## config.mk

```make
export PLATFORM = ihp-sg13g2
export DESIGN_NAME = vram_arbiter_flat
export DESIGN_NICKNAME = d
export VERILOG_FILES = /design/src/rtl/vram_arbiter_if.sv /design/src/rtl/vram_arbiter.sv /design/src/flat_wrapper.sv
export SDC_FILE = /design/constraint.sdc
export NUM_CORES = 1
export LEC_CHECK = 0
export BUFFER_PORTS_ARGS = -buffer_cell sg13g2_buf_2
export CORE_MARGIN = 22
export CORE_UTILIZATION = 55
export CTS_CLUSTER_DIAMETER = 120
export CTS_CLUSTER_SIZE = 7
export DETAILED_ROUTE_END_ITERATION = 8
export GPL_TIMING_DRIVEN = 0
export MAX_ROUTING_LAYER = Metal4
export PLACE_DENSITY = 0.78
export SLEW_MARGIN = 10
export SYNTH_ARGS = -nofsm -noshare
export SYNTH_HDL_FRONTEND = slang
export SYNTH_SLANG_ARGS = --single-unit
```

## constraint.sdc

```tcl
create_clock -name clk -period 1.85 [get_ports clk]
set_input_delay 0.555 -clock clk [delete_from_list [all_inputs] [get_ports clk]]
set_output_delay 0.555 -clock clk [all_outputs]
set_load 0.01 [all_outputs]
```

## src/rtl/vram_arbiter_if.sv

```systemverilog
// VRAM arbiter bus: scanout read path, buffered write requester, clear control and SRAM port.
// Signal directions in the names are from the arbiter's point of view.
interface vram_arbiter_if #(
  parameter int unsigned ADDR_WIDTH = 19,
  parameter int unsigned DATA_WIDTH = 8
);
  logic                  i_active;
  logic [ADDR_WIDTH-1:0] i_rd_addr;
  logic [DATA_WIDTH-1:0] o_rd_data;
  logic                  o_rd_valid;

  logic                  i_wr_valid;
  logic [ADDR_WIDTH-1:0] i_wr_addr;
  logic [DATA_WIDTH-1:0] i_wr_data;
  logic                  o_wr_ready;

  logic                  i_clear_req;
  logic                  o_clear_busy;

  logic [ADDR_WIDTH-1:0] o_mem_addr;
  logic                  o_mem_write;
  logic [DATA_WIDTH-1:0] o_mem_wdata;
  logic [DATA_WIDTH-1:0] i_mem_rdata;

  modport slave (
    input  i_active, i_rd_addr, i_wr_valid, i_wr_addr, i_wr_data, i_clear_req, i_mem_rdata,
    output o_rd_data, o_rd_valid, o_wr_ready, o_clear_busy, o_mem_addr, o_mem_write, o_mem_wdata
  );

  modport master (
    output i_active, i_rd_addr, i_wr_valid, i_wr_addr, i_wr_data, i_clear_req, i_mem_rdata,
    input  o_rd_data, o_rd_valid, o_wr_ready, o_clear_busy, o_mem_addr, o_mem_write, o_mem_wdata
  );
endinterface

```

## src/rtl/vram_arbiter.sv

```systemverilog
// Single-port VRAM arbiter: scanout reads always win; a write FIFO and a frame-clear
// engine share the blanking cycles round-robin.
module vram_arbiter #(
  parameter int unsigned           ADDR_WIDTH  = 19,
  parameter int unsigned           DATA_WIDTH  = 8,
  parameter int unsigned           DEPTH       = 480000,
  parameter int unsigned           WFIFO_DEPTH = 16,
  parameter logic [DATA_WIDTH-1:0] CLEAR_VALUE = '0
) (
  input  logic           clk,
  input  logic           w_rst_n,
  vram_arbiter_if.slave  bus
);
  localparam int unsigned           PTR_W     = $clog2(WFIFO_DEPTH);
  localparam int unsigned           CNT_W     = PTR_W + 1;
  localparam logic [CNT_W-1:0]      FULL_CNT  = CNT_W'(WFIFO_DEPTH);
  localparam logic [ADDR_WIDTH-1:0] LAST_ADDR = ADDR_WIDTH'(DEPTH - 1);

  localparam logic [0:0] CLR_IDLE = 1'b0;
  localparam logic [0:0] CLR_BUSY = 1'b1;

  localparam logic GNT_WRITE = 1'b0;
  localparam logic GNT_CLEAR = 1'b1;

  typedef struct packed {
    logic [ADDR_WIDTH-1:0] addr;
    logic [DATA_WIDTH-1:0] data;
  } wr_entry_t;

  // Clear engine
  logic [0:0]            clr_state, clr_state_next;
  logic [ADDR_WIDTH-1:0] clr_ptr, clr_ptr_next;
  logic                  last_grant, last_grant_next;

  // Write FIFO
  wr_entry_t             fifo_mem [WFIFO_DEPTH];
  logic [PTR_W-1:0]      rd_ptr, wr_ptr;
  logic [CNT_W-1:0]      count, count_next;
  logic                  wr_ready_q;
  logic                  fifo_empty;
  logic                  push, pop;
  wr_entry_t             head;

  // Port grant and memory-side drive
  logic                  scan_gnt, wr_gnt, clr_gnt;
  logic [ADDR_WIDTH-1:0] mem_addr_c, mem_addr_q;
  logic [DATA_WIDTH-1:0] mem_wdata_c, mem_wdata_q;

  // Scanout return path
  logic                  active_d1;
  logic                  rd_valid_q;
  logic [DATA_WIDTH-1:0] rd_data_q;

  assign fifo_empty = (count == '0);
  assign head       = fifo_mem[rd_ptr];
  assign push       = bus.i_wr_valid && wr_ready_q;
  assign pop        = wr_gnt;

  // Per-cycle port owner; nothing is granted while reset is asserted
  always_comb begin
    scan_gnt = 1'b0;
    wr_gnt   = 1'b0;
    clr_gnt  = 1'b0;
    if (w_rst_n) begin
      if (bus.i_active) begin
        scan_gnt = 1'b1;
      end else if (!fifo_empty && (clr_state == CLR_BUSY)) begin
        if (last_grant == GNT_CLEAR) wr_gnt  = 1'b1;
        else                         clr_gnt = 1'b1;
      end else if (!fifo_empty) begin
        wr_gnt = 1'b1;
      end else if (clr_state == CLR_BUSY) begin
        clr_gnt = 1'b1;
      end
    end
  end

  // Memory address/data mux; an idle port holds the last driven values
  always_comb begin
    mem_addr_c  = mem_addr_q;
    mem_wdata_c = mem_wdata_q;
    if (scan_gnt) begin
      mem_addr_c = bus.i_rd_addr;
    end else if (wr_gnt) begin
      mem_addr_c  = head.addr;
      mem_wdata_c = head.data;
    end else if (clr_gnt) begin
      mem_addr_c  = clr_ptr;
      mem_wdata_c = CLEAR_VALUE;
    end
  end

  assign bus.o_mem_addr  = mem_addr_c;
  assign bus.o_mem_wdata = mem_wdata_c;
  assign bus.o_mem_write = wr_gnt || clr_gnt;

  // Clear engine next state: requests while busy are ignored, last address ends the frame
  always_comb begin
    clr_state_next  = clr_state;
    clr_ptr_next    = clr_ptr;
    last_grant_next = last_grant;
    if (wr_gnt)  last_grant_next = GNT_WRITE;
    if (clr_gnt) last_grant_next = GNT_CLEAR;
    case (clr_state)
      CLR_IDLE: begin
        if (bus.i_clear_req) clr_state_next = CLR_BUSY;
      end
      CLR_BUSY: begin
        if (clr_gnt) begin
          if (clr_ptr == LAST_ADDR) begin
            clr_state_next = CLR_IDLE;
            clr_ptr_next   = '0;
          end else begin
            clr_ptr_next = clr_ptr + ADDR_WIDTH'(1);
          end
        end
      end
      default: clr_state_next = CLR_IDLE;
    endcase
  end

  always_ff @(posedge clk or negedge w_rst_n) begin
    if (!w_rst_n) begin
      clr_state  <= CLR_IDLE;
      clr_ptr    <= '0;
      last_grant <= GNT_CLEAR;
    end else begin
      clr_state  <= clr_state_next;
      clr_ptr    <= clr_ptr_next;
      last_grant <= last_grant_next;
    end
  end

  assign bus.o_clear_busy = (clr_state == CLR_BUSY);

  always_comb begin
    count_next = count;
    case ({push, pop})
      2'b10:   count_next = count + CNT_W'(1);
      2'b01:   count_next = count - CNT_W'(1);
      default: count_next = count;
    endcase
  end

  // FIFO pointers and ready; ready tracks the post-edge occupancy
  always_ff @(posedge clk or negedge w_rst_n) begin
    if (!w_rst_n) begin
      rd_ptr     <= '0;
      wr_ptr     <= '0;
      count      <= '0;
      wr_ready_q <= 1'b1;
    end else begin
      if (push) wr_ptr <= wr_ptr + PTR_W'(1);
      if (pop)  rd_ptr <= rd_ptr + PTR_W'(1);
      count      <= count_next;
      wr_ready_q <= (count_next != FULL_CNT);
    end
  end

  always_ff @(posedge clk) begin
    if (push) fifo_mem[wr_ptr] <= {bus.i_wr_addr, bus.i_wr_data};
  end

  assign bus.o_wr_ready = wr_ready_q;

  // Held port values and the two-stage scanout return
  always_ff @(posedge clk or negedge w_rst_n) begin
    if (!w_rst_n) begin
      mem_addr_q  <= '0;
      mem_wdata_q <= '0;
      active_d1   <= 1'b0;
      rd_valid_q  <= 1'b0;
      rd_data_q   <= '0;
    end else begin
      mem_addr_q  <= mem_addr_c;
      mem_wdata_q <= mem_wdata_c;
      active_d1   <= bus.i_active;
      rd_valid_q  <= active_d1;
      if (active_d1) rd_data_q <= bus.i_mem_rdata;
    end
  end

  assign bus.o_rd_valid = rd_valid_q;
  assign bus.o_rd_data  = rd_data_q;

endmodule

```

## src/flat_wrapper.sv

```systemverilog
// flat-port wrapper written by rule: the top's interface ports become plain ports
module vram_arbiter_flat 
#(
  parameter int unsigned           ADDR_WIDTH  = 19,
  parameter int unsigned           DATA_WIDTH  = 8,
  parameter int unsigned           DEPTH       = 480000,
  parameter int unsigned           WFIFO_DEPTH = 16,
  parameter logic [DATA_WIDTH-1:0] CLEAR_VALUE = '0
)
  (clk, w_rst_n, bus_i_active, bus_i_rd_addr, bus_i_wr_valid, bus_i_wr_addr, bus_i_wr_data, bus_i_clear_req, bus_i_mem_rdata, bus_o_rd_data, bus_o_rd_valid, bus_o_wr_ready, bus_o_clear_busy, bus_o_mem_addr, bus_o_mem_write, bus_o_mem_wdata);
  vram_arbiter_if #(.ADDR_WIDTH(ADDR_WIDTH), .DATA_WIDTH(DATA_WIDTH)) bus_i ();
  input  logic clk;
  input  logic w_rst_n;
  input wire logic [$bits(bus_i.i_active)-1:0] bus_i_active;
  input wire logic [$bits(bus_i.i_rd_addr)-1:0] bus_i_rd_addr;
  input wire logic [$bits(bus_i.i_wr_valid)-1:0] bus_i_wr_valid;
  input wire logic [$bits(bus_i.i_wr_addr)-1:0] bus_i_wr_addr;
  input wire logic [$bits(bus_i.i_wr_data)-1:0] bus_i_wr_data;
  input wire logic [$bits(bus_i.i_clear_req)-1:0] bus_i_clear_req;
  input wire logic [$bits(bus_i.i_mem_rdata)-1:0] bus_i_mem_rdata;
  output wire logic [$bits(bus_i.o_rd_data)-1:0] bus_o_rd_data;
  output wire logic [$bits(bus_i.o_rd_valid)-1:0] bus_o_rd_valid;
  output wire logic [$bits(bus_i.o_wr_ready)-1:0] bus_o_wr_ready;
  output wire logic [$bits(bus_i.o_clear_busy)-1:0] bus_o_clear_busy;
  output wire logic [$bits(bus_i.o_mem_addr)-1:0] bus_o_mem_addr;
  output wire logic [$bits(bus_i.o_mem_write)-1:0] bus_o_mem_write;
  output wire logic [$bits(bus_i.o_mem_wdata)-1:0] bus_o_mem_wdata;
  assign bus_i.i_active = bus_i_active;
  assign bus_i.i_rd_addr = bus_i_rd_addr;
  assign bus_i.i_wr_valid = bus_i_wr_valid;
  assign bus_i.i_wr_addr = bus_i_wr_addr;
  assign bus_i.i_wr_data = bus_i_wr_data;
  assign bus_i.i_clear_req = bus_i_clear_req;
  assign bus_i.i_mem_rdata = bus_i_mem_rdata;
  assign bus_o_rd_data = bus_i.o_rd_data;
  assign bus_o_rd_valid = bus_i.o_rd_valid;
  assign bus_o_wr_ready = bus_i.o_wr_ready;
  assign bus_o_clear_busy = bus_i.o_clear_busy;
  assign bus_o_mem_addr = bus_i.o_mem_addr;
  assign bus_o_mem_write = bus_i.o_mem_write;
  assign bus_o_mem_wdata = bus_i.o_mem_wdata;
  vram_arbiter #(.ADDR_WIDTH(ADDR_WIDTH), .DATA_WIDTH(DATA_WIDTH), .DEPTH(DEPTH), .WFIFO_DEPTH(WFIFO_DEPTH), .CLEAR_VALUE(CLEAR_VALUE)) u_core (.clk(clk), .w_rst_n(w_rst_n), .bus(bus_i));
endmodule
```

## Word-level counts from Yosys, hierarchy flattened

Memory sizes are Yosys's and may differ from the RTL's.
Index checks and enable logic that the tools add are counted.

- Bitwise gates (word level): 1
- Reduce and logical (&&, ||, !) cells: 7
- Equality and inequality tests: 4
- Add/sub/neg operators: 5
- Multiplexer cells: 29

Operators with widths:

| kind | count |
|---|---|
| two-way mux 19 bit | 4 |
| two-way mux 8 bit | 3 |
| two-way mux 1 bit | 20 |
| adder 19 x 1 -> 19 bit, second input constant | 1 |
| equality test 19 bit, second input constant | 1 |
| case mux 5 bit (2 select lines) | 1 |
| adder 4 x 1 -> 4 bit, second input constant | 2 |
| adder 5 x 1 -> 5 bit, second input constant | 1 |
| logical NOT 5 bit | 1 |
| != test 5 bit, second input constant | 1 |
| subtractor 5 x 1 -> 5 bit, second input constant | 1 |
| equality test 2 x 1 -> 1 bit, second input constant | 1 |
| equality test 2 bit, second input constant | 1 |
| logical AND 1 bit | 2 |
| case mux 1 bit (2 select lines) | 1 |
| AND reduction 2 bit | 1 |
| nonzero test 2 bit | 1 |
| logical NOT 1 bit | 1 |
| logical OR 1 bit | 1 |
| NOT 1 bit | 1 |

- Register bits after elaboration: 72
- Memories: 1
- Memory bits (writable): 432
- Bits of input ports: 59
- Output and inout bits: 39
- Logic and storage cells: 59

Memories:

| name | words | bits a word | read ports | clocked after memory_dff | write ports | line | source |
|---|---|---|---|---|---|---|---|
| u_core.fifo_mem | 16 | 27 | 1 | 0 | 1 | vram_arbiter.sv:36 | `wr_entry_t fifo_mem [WFIFO_DEPTH];` |

## Depth between registers and ports, before layout

Gate-level depths: netlist of the first run.

- Word-level depth: 9
- Gate-level depth with buffers: 9
- Depth with buffers taken out: 5

## Worst setup path after synthesis of the first run

No wires, ideal clock.

- Path type: input to output
- From: input bus_i_active
- To: output bus_o_mem_addr[15]
- Data required time: 1295 ps
- Path buffers: 3
- Cell stages on the path: 8
- Arrival: 1365 ps
- Path slack: -70 ps
- Cell sequence: buf_4 > nand2b_2 > a221oi_1 > buf_1 > nand2b_1 > buf_1 > a21oi_1 > a221oi_1

- Cells in the longest elaborated chain, start to end: 5
- Elaborated cells on any way between the ends: 9
- Those cells by class: mux: 9

Ends and longest elaborated chain:

| item | line | source |
|---|---|---|
| from (decl) | flat_wrapper.sv:14 | `input wire logic [$bits(bus_i.i_active)-1:0] bus_i_active;` |
| two-way mux 1 bit | vram_arbiter.sv:65 | `if (bus.i_active) begin` |
| two-way mux 1 bit | vram_arbiter.sv:64 | `if (w_rst_n) begin` |
| two-way mux 19 bit | vram_arbiter.sv:87 | `end else if (clr_gnt) begin` |
| two-way mux 19 bit | vram_arbiter.sv:84 | `end else if (wr_gnt) begin` |
| two-way mux 19 bit (*) | vram_arbiter.sv:82 | `if (scan_gnt) begin` |
| to (decl) | flat_wrapper.sv:25 | `output wire logic [$bits(bus_i.o_mem_addr)-1:0] bus_o_mem_addr;` |

Mark *: on every way between the ends. The rest lies on a longest branch, timed or not.

## Worst setup path after layout of the first run

- From: register u_core.rd_ptr[0]
- To: output bus_o_mem_addr[4]

- Cells in the longest elaborated chain, start to end: 3

Ends and longest elaborated chain:

| item | line | source |
|---|---|---|
| from (decl) | vram_arbiter.sv:37 | `logic [PTR_W-1:0] rd_ptr, wr_ptr;` |
| from (signal assigned) | vram_arbiter.sv:154 | `if (pop) rd_ptr <= rd_ptr + PTR_W'(1);` |
| memory (16 x 27 bit) | - |  |
| two-way mux 19 bit | vram_arbiter.sv:84 |  |
| two-way mux 19 bit | vram_arbiter.sv:82 |  |

No other way between the ends.

==> results.py, run 1 <==
metrics = {
    "outcome": {
        "status": "finished with violations",
        "violations": "max-fanout violations, negative setup slack",
    },
    "global_route": {
        "grt_max_degree": 17,
        "grt_pass1_vias": 16900,
        "grt_usage_pct": 16.6,
        "grt_pass1_wl_mm": 143,
        "grt-ovfl-total": 0,
        "antenna_found_initial": 0,
    },
    "die": {
        "die-width_um": 324,
        "start_util_pct": 55.8,
        "rows": 73,
        "taps": 0,
        "ios": 98,
        "die-area_um2": 105000,
        "core-area_um2": 77200,
        "dieHeight_um": 324,
    },
    "cts": {
        "clock_latency_ps": 320,
        "clk_pin_slew_ps": 20,
        "cts_buffers": 89,
        "cts_buffer_depth": 3,
        "ctsHtreeMaxLevel": 4,
        "cts_tree": "done",
        "clock-sinks": 504,
        "root_buffer": "buf_16",
    },
    "synth": {
        "ys_types": 37,
        "ys_seq_area_share_pct": 57.3,
        "synth.area.top_cells": "dfrbpq_1 (57%), mux2_1 (19%), mux4_1 (9.6%), buf_8 (1.8%), buf_1 (1.5%)",
        "yosys.area.top_type": "dfrbpq_1",
        "synth_warnings": 1,
        "syn_area_um2": 43100,
        "synth-seq-cells": 504,
        "synth-main-ff-cell": "dfrbpq_1",
        "syn_avg_cell_area_um2": 26.0,
        "synthCells": 1658,
        "synth_top_area_share_pct": 57.3,
    },
    "power_and_ir_drop": {
        "p_leak_uw": 1.91,
        "ir_drop_v": 0.0109,
        "power_density_nw_per_um2": 875,
    },
    "sta": {
        "finalWorstSetupSlack_ps": -532,
        "period_share_pct": 129,
        "hold_violations": 0,
        "relSlewSlack_pct": 88.3,
        "worst_slew_pin_slew_ps": 293,
        "fin_worst_skew_ps": 8.16,
        "drv_fanout": 1,
        "rsz0062_at_grt": "yes",
        "max_freq_mhz": 420,
        "fin_crit_ps": 2380,
        "slew_violations": 0,
        "setup_violations": 47,
    },
    "detailed_routing": {
        "first_iter_violations": 1120,
        "firstDrtPassIters": 5,
        "route.metal4.wl_mm": 6.07,
        "vias": 16300,
        "viasPerCell": 6.51,
        "route.layer.metal2.wl_mm": 50.0,
        "wl_per_cell_um": 40.0,
        "drcViolationCount": 0,
        "ant_nets": 0,
        "wl_metal3_mm": 44.1,
        "routed_wl_mm": 100,
    },
    "cells_and_area": {
        "syn_to_final_growth_pct": 28.9,
        "fin_area_um2": 55600,
        "layout_common_cells": "dfrbpq_1 (496), mux2_1 (443), tiehi (432), buf_1 (195), buf_2 (150)",
        "nets": 2559,
        "fillCellCount": 2857,
        "final_common_cell": "dfrbpq_1",
        "diodes": 0,
        "instances_no_fill": 2506,
        "drive_gt1_share_pct": 19.2,
    },
    "worst_setup_path": {
        "worstPathCellList": "buf_8 > buf_16 > mux4_1 > a22oi_1 > nand2_2 > a221oi_1 > a21oi_1 > buf_2",
        "critPathLaunchType": "register",
        "cp_slowest_cell": "dfrbpq_2",
        "ff2ff_setup_slack_ps": -430,
        "crit_type": "reg2out",
        "arrival_ps": 1830,
        "critPathCaptureType": "output pin",
        "cpPeakStageDelay_ps": 260,
        "path_max_fanout": 7,
        "critical_path_required_ps": 1290,
    },
    "place": {
        "pre_cts_slack_ps": -2160,
        "dp_hpwl_mm": 71.4,
        "port_buffers": 70,
        "place_area_um2": 48000,
        "gp_congestion": 0.654,
        "post-place-cells": 2302,
    },
    "run": {
        "cap_violations": 0,
    },
    "min_path": {
        "hold_path_class": "reg2reg",
    },
}
-- path summary, 6_finish.rpt --
kind,depth (start not counted),endpoint,start
worst max-delay path,8,bus_o_mem_addr[4],u_core.rd_ptr[0]$_DFFE_PN0P_
worst min-delay path,0,u_core.bus.o_rd_valid$_DFF_PN0_,u_core.active_d1$_DFF_PN0_
worst max register to register,21,u_core.mem_addr_q[15]$_DFF_PN0_,u_core.rd_ptr[0]$_DFFE_PN0P_
worst min register to register,0,u_core.bus.o_rd_valid$_DFF_PN0_,u_core.active_d1$_DFF_PN0_
max in group asynchronous,6,u_core.active_d1$_DFF_PN0_,w_rst_n
min in group asynchronous,2,u_core.mem_addr_q[2]$_DFF_PN0_,w_rst_n
-- worst max-delay path, delay by kind of cell, from the launching register on --
kind                   cells  cell delay [ps]
DFF                        1              260
and+or+nand+nor            1              180
muxes                      1              260
buffers and inverters      3              320
AOI/OAI and AO/OA          3              480
-- repair_timing --
action / in CTS / in global routing
hold buffers: 0 / 0
resized for setup: 299 / 84
setup endpoints to repair: 344 / 188
setup buffers: 96 / 54
pin swaps: 36 / 56
-- cells in the mapped netlist (2+ instances only) --
cell	number
nor3_1	4
o21ai_1	24
buf_1	92
buf_4	41
xnor2_1	14
a221oi_1	19
nor2_1	32
a21o_1	12
nand2b_1	10
and3_1	3
buf_2	37
mux4_1	109
a22oi_1	46
nand3_1	22
nor4_1	9
a21oi_1	57
nor2b_1	13
nor2_2	2
and2_1	7
inv_1	25
or2_1	15
buf_8	33
or3_1	2
xor2_1	9
and4_1	3
mux2_1	447
nand4_1	3
nand2_1	56
dfrbpq_1	504
-- stage by stage --
step	utilization, %	hold slack [ps]	power, uW	setup TNS, ps
after floorplan	-	191	31000	-146
after global placement	60.9	194	33800	-80650
after detailed placement	62.2	199	34800	-273090
after CTS	71.1	207	47500	-14660
after global routing	72.0	208	50000	-16860
final	72.0	202	48700	-12870
-- state kept, by name, indices dropped and copies added, names as in the netlist --
signal	cells
u_core.fifo_mem	432
u_core.wr_ptr	4
u_core.mem_wdata_q	8
u_core.rd_ptr	4
u_core.count	5
u_core.clr_ptr	19
u_core.active_d1	1
u_core.bus.o_rd_valid	1
u_core.mem_addr_q	19
u_core.bus.o_wr_ready	1
u_core.bus.o_clear_busy	1
u_core.last_grant	1
u_core.bus.o_rd_data	8
-- per-layer routing --
layer | up-vias | track usage, % | share of wire [%]
Metal3 | 671 | 19.1 | 44
Metal2 | 7834 | 29.2 | 50
Metal1 | 7797 | - | -
Metal5 | - | - | 0
Metal4 | 0 | 0.964 | 6.1
-- cell families (layout without fill, tap and decap cells) --
| logic type | after synthesis | in the layout | synth area share [%] |
|---|---|---|---|
| xor gates and xnor gates | 23 | 23 | 0.774 |
| buffers and inverters | 228 | 645 | 5.83 |
| other | 1 | 432 | 0.0168 |
| and+or+nand+nor | 188 | 188 | 3.83 |
| AOI/OAI and AO/OA | 158 | 158 | 3.85 |
| muxes | 556 | 556 | 28.4 |
| DFF | 504 | 504 | 57.3 |
-- power by group --
| group | switching [uW] | internal, uW |
|---|---|---|
| Clock | 3520 | 7600 |
| Sequential | 1730 | 21300 |
| Combinational | 5780 | 8680 |
| Total | 11000 | 37600 |
-- layout make-up --
type                    instances  area [um2]  area share [%]
repair buffers                330        4390            7.89
inverters                      25         142           0.255
flip-flops and latches        504       24700            44.4
clock buffers                  97        4400            7.91
plain buffers                 193        2740            4.93
multi-input cells             925       16100            28.9
tie cells                     432        3140            5.64
No activity file was read; power rests on OpenSTA's default activity.
==> inputs of run 2 (changes only) <==
CORE_MARGIN = 20   (was 22)
clock period = 2 ns   (was 1.85 ns; I/O delays follow)
==> results.py, run 2 (synthesis results as in run 1) <==
metrics = {
    "global_route": {
        "antenna_found_initial": 0,
        "grt-ovfl-total": 0,
        "grt_pass1_wl_mm": 141,
        "grt_usage_pct": 17.0,
        "grt_max_degree": 17,
        "grt_pass1_vias": 17100,
    },
    "cts": {
        "ctsHtreeMaxLevel": 4,
        "clock_latency_ps": 330,
        "root_buffer": "buf_16",
        "cts_buffers": 89,
        "clock-sinks": 504,
        "clk_pin_slew_ps": 20,
        "cts_buffer_depth": 3,
        "cts_tree": "done",
    },
    "die": {
        "rows": 73,
        "taps": 0,
        "ios": 98,
        "die-width_um": 320,
        "core-area_um2": 77200,
        "start_util_pct": 55.8,
        "die-area_um2": 102000,
        "dieHeight_um": 320,
    },
    "place": {
        "gp_congestion": 0.628,
        "port_buffers": 70,
        "dp_hpwl_mm": 71.5,
        "place_area_um2": 47900,
    },
    "cells_and_area": {
        "syn_to_final_growth_pct": 29.3,
        "layout_common_cells": "dfrbpq_1 (499), mux2_1 (446), tiehi (432), buf_1 (209), buf_2 (144)",
        "largest_reg_flops": 432,
        "regMostFlops": "u_core.fifo_mem",
        "diodes": 0,
        "fillCellCount": 2824,
        "final_core_util_pct": 72.2,
        "fin_area_um2": 55800,
        "drive_gt1_share_pct": 18.6,
        "nets": 2561,
        "final_common_cell": "dfrbpq_1",
        "top_regs": "u_core.fifo_mem (432), u_core.clr_ptr (19), u_core.mem_addr_q (19)",
    },
    "worst_setup_path": {
        "worstPathCellList": "buf_8 > buf_16 > buf_16 > buf_16 > mux4_1 > a22oi_1 > nand2_2 > a221oi_1 > a21oi_1 > buf_2",
        "r2r-start": "u_core.rd_ptr[0]$_DFFE_PN0P_",
        "timing.critical_path.buf_inv": 5,
        "path_delay_family": "buffers and inverters",
        "r2r_end": "u_core.mem_addr_q[13]$_DFF_PN0_",
        "cp_slowest_cell": "dfrbpq_2",
        "critical_path_required_ps": 1400,
        "critPathLaunchType": "register",
        "cpPeakStageDelay_ps": 220,
        "ff2ff_setup_slack_ps": -330,
        "crit_type": "reg2out",
        "critPathCaptureType": "output pin",
        "arrival_ps": 1800,
        "crit_top_cell": "buf_16",
        "path_max_fanout": 8,
        "r2r_cells": 24,
    },
    "detailed_routing": {
        "wl_per_cell_um": 40.2,
        "routed_wl_mm": 101,
        "drcViolationCount": 0,
        "firstDrtPassIters": 5,
        "vias": 16400,
        "first_iter_violations": 969,
        "viasPerCell": 6.54,
        "ant_nets": 0,
    },
    "outcome": {
        "status": "finished with violations",
        "violations": "max-fanout violations, negative setup slack",
    },
    "sta": {
        "slew_violations": 0,
        "period_share_pct": 120,
        "finalWorstSetupSlack_ps": -396,
        "max_freq_mhz": 417,
        "fin_crit_ps": 2400,
        "drv_fanout": 1,
        "hold_violations": 0,
        "hold_ws_ps": 209,
        "fin_worst_skew_ps": 7.67,
        "worst_slew_pin_slew_ps": 400,
        "rsz0062_at_grt": "yes",
        "relSlewSlack_pct": 84.1,
        "setup_violations": 33,
    },
    "power_and_ir_drop": {
        "p_int_uw": 35000,
        "netSwitchingFraction_pct": 22.7,
        "pwr-share-seq_pct": 47.2,
        "p_leak_uw": 1.91,
        "p_sw_uw": 10300,
        "power.share.clock_pct": 22.7,
        "power_density_nw_per_um2": 811,
        "combinationalPowerShare_pct": 30.1,
        "total_power_uw": 45200,
        "ir_drop_v": 0.0308,
    },
    "run": {
        "cap_violations": 0,
    },
    "min_path": {
        "min_path_cells": 0,
        "hold_start": "u_core.active_d1$_DFF_PN0_",
        "hold_path_class": "reg2reg",
        "min_to": "u_core.bus.o_rd_valid$_DFF_PN0_",
    },
}
[run 2: cell count changes in the layout (fill, tap and decap cells not counted), sizes merged]
cell | before | now
buf | 620 | 622
[run 2: final cells by class]
class	instances	area [um2]	share of cell area (%)
buffer	192	2830	5.08
clock buffer	97	4400	7.89
inverter	25	143	0.257
multi-input combinational	925	16100	28.8
sequential	504	24700	44.3
tie	432	3140	5.62
timing repair buffer	333	4490	8.05
[run 2: how the worst max path moves through the flow]
stage	from	end	cells past startpoint
2_1_floorplan	bus_i_active	bus_o_mem_addr[15]	8
3_3_place_gp	w_rst_n	bus_o_mem_addr[17]	10
3_5_place_dp	w_rst_n	bus_o_mem_addr[14]	16
4_1_cts	u_core.rd_ptr[0]$_DFFE_PN0P_	bus_o_mem_addr[4]	8
5_1_grt	u_core.rd_ptr[0]$_DFFE_PN0P_	bus_o_mem_addr[1]	10
6_report	u_core.rd_ptr[0]$_DFFE_PN0P_	bus_o_mem_addr[4]	10
[run 2: power by group through the flow]
| stage | sequential [uW] | combinational (uW) | clock, uW |
|---|---|---|---|
| after floorplan | 20700 | 7950 | 0 |
| after global placement | 21100 | 10200 | 0 |
| after detailed placement | 21300 | 10900 | 0 |
| after CTS | 21300 | 12500 | 10200 |
| after global routing | 21600 | 14200 | 10600 |
| final | 21300 | 13600 | 10300 |
[run 2: routing by layer]
metal / vias to the layer above / wire, um / GRT usage, %
Metal5: - / 0 / -
Metal4: 0 / 5750 / 1.14
Metal1: 7816 / - / -
Metal3: 624 / 43800 / 19.5
Metal2: 7958 / 51400 / 29.8
[run 2: what timing repair did]
action	4_1_cts	5_1_grt
endpoints found under the setup margin	310	183
setup buffers	91	56
pin swaps	33	53
hold buffers	0	0
gates resized for setup	276	101
[run 2: through the flow]
step,instances,setup slack [ps],TNS [ps]
after detailed placement,2302,-2000,-217840
after global placement,2159,-1530,-73950
after global routing,2508,-514,-12220
final,2508,-396,-8820
after floorplan,2089,1.76,0
after CTS,2479,-408,-10740
==> inputs of run 3 (changes only) <==
REMOVE_ABC_BUFFERS = 1   (was unset)
==> results.py, run 3 (synthesis results as in run 1) <==
metrics = {
    "power_and_ir_drop": {
        "ir_drop_v": 0.0134,
        "power_density_nw_per_um2": 806,
        "p_int_uw": 33900,
        "p_sw_uw": 9520,
        "pwr-share-seq_pct": 49.4,
        "power.share.clock_pct": 23.7,
        "combinationalPowerShare_pct": 26.9,
        "p_leak_uw": 1.96,
        "netSwitchingFraction_pct": 21.9,
        "total_power_uw": 43400,
    },
    "die": {
        "die-width_um": 320,
        "die-area_um2": 102000,
        "dieHeight_um": 320,
        "ios": 98,
        "rows": 73,
        "taps": 0,
        "core-area_um2": 77200,
        "start_util_pct": 55.8,
    },
    "sta": {
        "fin_worst_skew_ps": 10.1,
        "hold_ws_ps": 315,
        "drv_fanout": 1,
        "hold_violations": 0,
        "finalWorstSetupSlack_ps": -453,
        "rsz0062_at_grt": "yes",
        "fin_crit_ps": 2450,
        "fin_setup_tns_ps": -9690,
        "slew_violations": 0,
        "period_share_pct": 123,
        "worst_slew_pin_slew_ps": 454,
        "max_freq_mhz": 408,
        "setup_violations": 29,
        "relSlewSlack_pct": 81.9,
    },
    "detailed_routing": {
        "firstDrtPassIters": 5,
        "vias": 16000,
        "drcViolationCount": 0,
        "ant_nets": 0,
        "wl_per_cell_um": 39.1,
        "routed_wl_mm": 95.2,
        "first_iter_violations": 1051,
        "viasPerCell": 6.56,
    },
    "cts": {
        "ctsHtreeMaxLevel": 4,
        "clock_latency_ps": 330,
        "clock-sinks": 504,
        "root_buffer": "buf_16",
        "cts_tree": "done",
        "clk_pin_slew_ps": 20,
        "cts_buffers": 89,
        "cts_buffer_depth": 3,
    },
    "min_path": {
        "hold_path_class": "reg2reg",
    },
    "cells_and_area": {
        "multi_input_area_um2": 16100,
        "layout_common_cells": "dfrbpq_1 (499), mux2_1 (447), tiehi (432), buf_1 (224)",
        "regMostFlops": "u_core.fifo_mem",
        "largest_reg_flops": 432,
        "nets": 2484,
        "seqCellArea_um2": 24700,
        "diodes": 0,
        "fillCellCount": 2985,
        "instances_no_fill": 2431,
        "drive_gt1_share_pct": 15.5,
        "top_regs": "u_core.fifo_mem (432), u_core.clr_ptr (19), u_core.mem_addr_q (19)",
        "final_common_cell": "dfrbpq_1",
        "syn_to_final_growth_pct": 25.0,
    },
    "global_route": {
        "grt-ovfl-total": 0,
        "grt_pass1_wl_mm": 138,
        "grt_max_degree": 17,
        "grt_usage_pct": 16.5,
        "grt_pass1_vias": 16600,
        "antenna_found_initial": 0,
    },
    "place": {
        "port_buffers": 97,
        "pre_cts_slack_ps": -1330,
        "dp_hpwl_mm": 64.1,
        "gp_congestion": 0.627,
        "post-place-cells": 2220,
    },
    "worst_setup_path": {
        "ff2ff_setup_slack_ps": -370,
        "arrival_ps": 1850,
        "worstPathCellList": "buf_16 > buf_16 > buf_16 > buf_16 > nand2b_2 > a221oi_1 > buf_4 > nand2b_1 > buf_8 > buf_8 > a21oi_2 > a221oi_1 > buf_2",
        "critical_path_required_ps": 1400,
        "crit_type": "in2out",
        "critPathCaptureType": "output pin",
        "cpPeakStageDelay_ps": 190,
        "crit_top_cell": "buf_16",
        "cp_slowest_cell": "a221oi_1",
        "path_max_fanout": 6,
        "critPathLaunchType": "input pin",
    },
    "run": {
        "cap_violations": 0,
    },
    "outcome": {
        "status": "finished with violations",
        "violations": "max-fanout violations, negative setup slack",
    },
}
-- run 3: routing by layer --
layer	vias up	wire length, um	global-route usage [%]	share of wire (%)
Metal3	710	40800	18.3	43
Metal5	-	0	-	0
Metal4	0	5750	0.887	6.0
Metal1	7662	-	-	-
Metal2	7587	48600	29.7	51
-- run 3: power by group through the flow --
stage | logic [uW] | clock network (uW) | registers (uW)
after global routing | 12300 | 10600 | 21700
final | 11700 | 10300 | 21500
after CTS | 11200 | 10200 | 21400
after detailed placement | 9790 | 0 | 21400
after floorplan | 7440 | 0 | 21200
after global placement | 8980 | 0 | 21600
-- run 3: what timing repair did --
item / CTS / global route
gates resized for setup: 264 / 61
setup buffers: 135 / 37
hold buffers: 0 / 0
endpoints found under the setup margin: 189 / 80
pin swaps: 53 / 47
-- run 3: critical path: cells and delay by family --
| kind | cells | cell delay (ps) |
|---|---|---|
| buffers and inverters | 8 | 690 |
| AO/OA/AOI/OAI | 3 | 400 |
| AND/OR/NAND/NOR | 2 | 150 |
-- run 3: final timing paths --
| check | cells past startpoint | endpoint | from |
|---|---|---|---|
| worst max register to register | 23 | u_core.mem_addr_q[11]$_DFF_PN0_ | u_core.rd_ptr[0]$_DFFE_PN0P_ |
| worst min-delay path | 1 | u_core.fifo_mem[14][23]$_DFFE_PP_ | u_core.fifo_mem[14][23]$_DFFE_PP_ |
| worst min register to register | 1 | u_core.fifo_mem[14][23]$_DFFE_PP_ | u_core.fifo_mem[14][23]$_DFFE_PP_ |
| max in group asynchronous | 5 | u_core.mem_addr_q[2]$_DFF_PN0_ | w_rst_n |
| worst max-delay path | 13 | bus_o_mem_addr[9] | w_rst_n |
| min in group asynchronous | 2 | u_core.wr_ptr[0]$_DFFE_PN0P_ | w_rst_n |
-- run 3: final cells by class --
cell class,count,area share [%]
Inverter,25,0.266
Multi-Input combinational cell,925,29.9
Tie cell,432,5.82
Timing Repair Buffer,448,10.0
Sequential cell,504,45.8
Clock buffer,97,8.17
-- run 3: metrics by stage --
stage | utilization [%] | cell area, um2
final | 69.8 | 53900
after global routing | 69.8 | 53900
after CTS | 69.3 | 53500
after detailed placement | 60.2 | 46500
after global placement | 58.0 | 44800
after floorplan | - | 43900
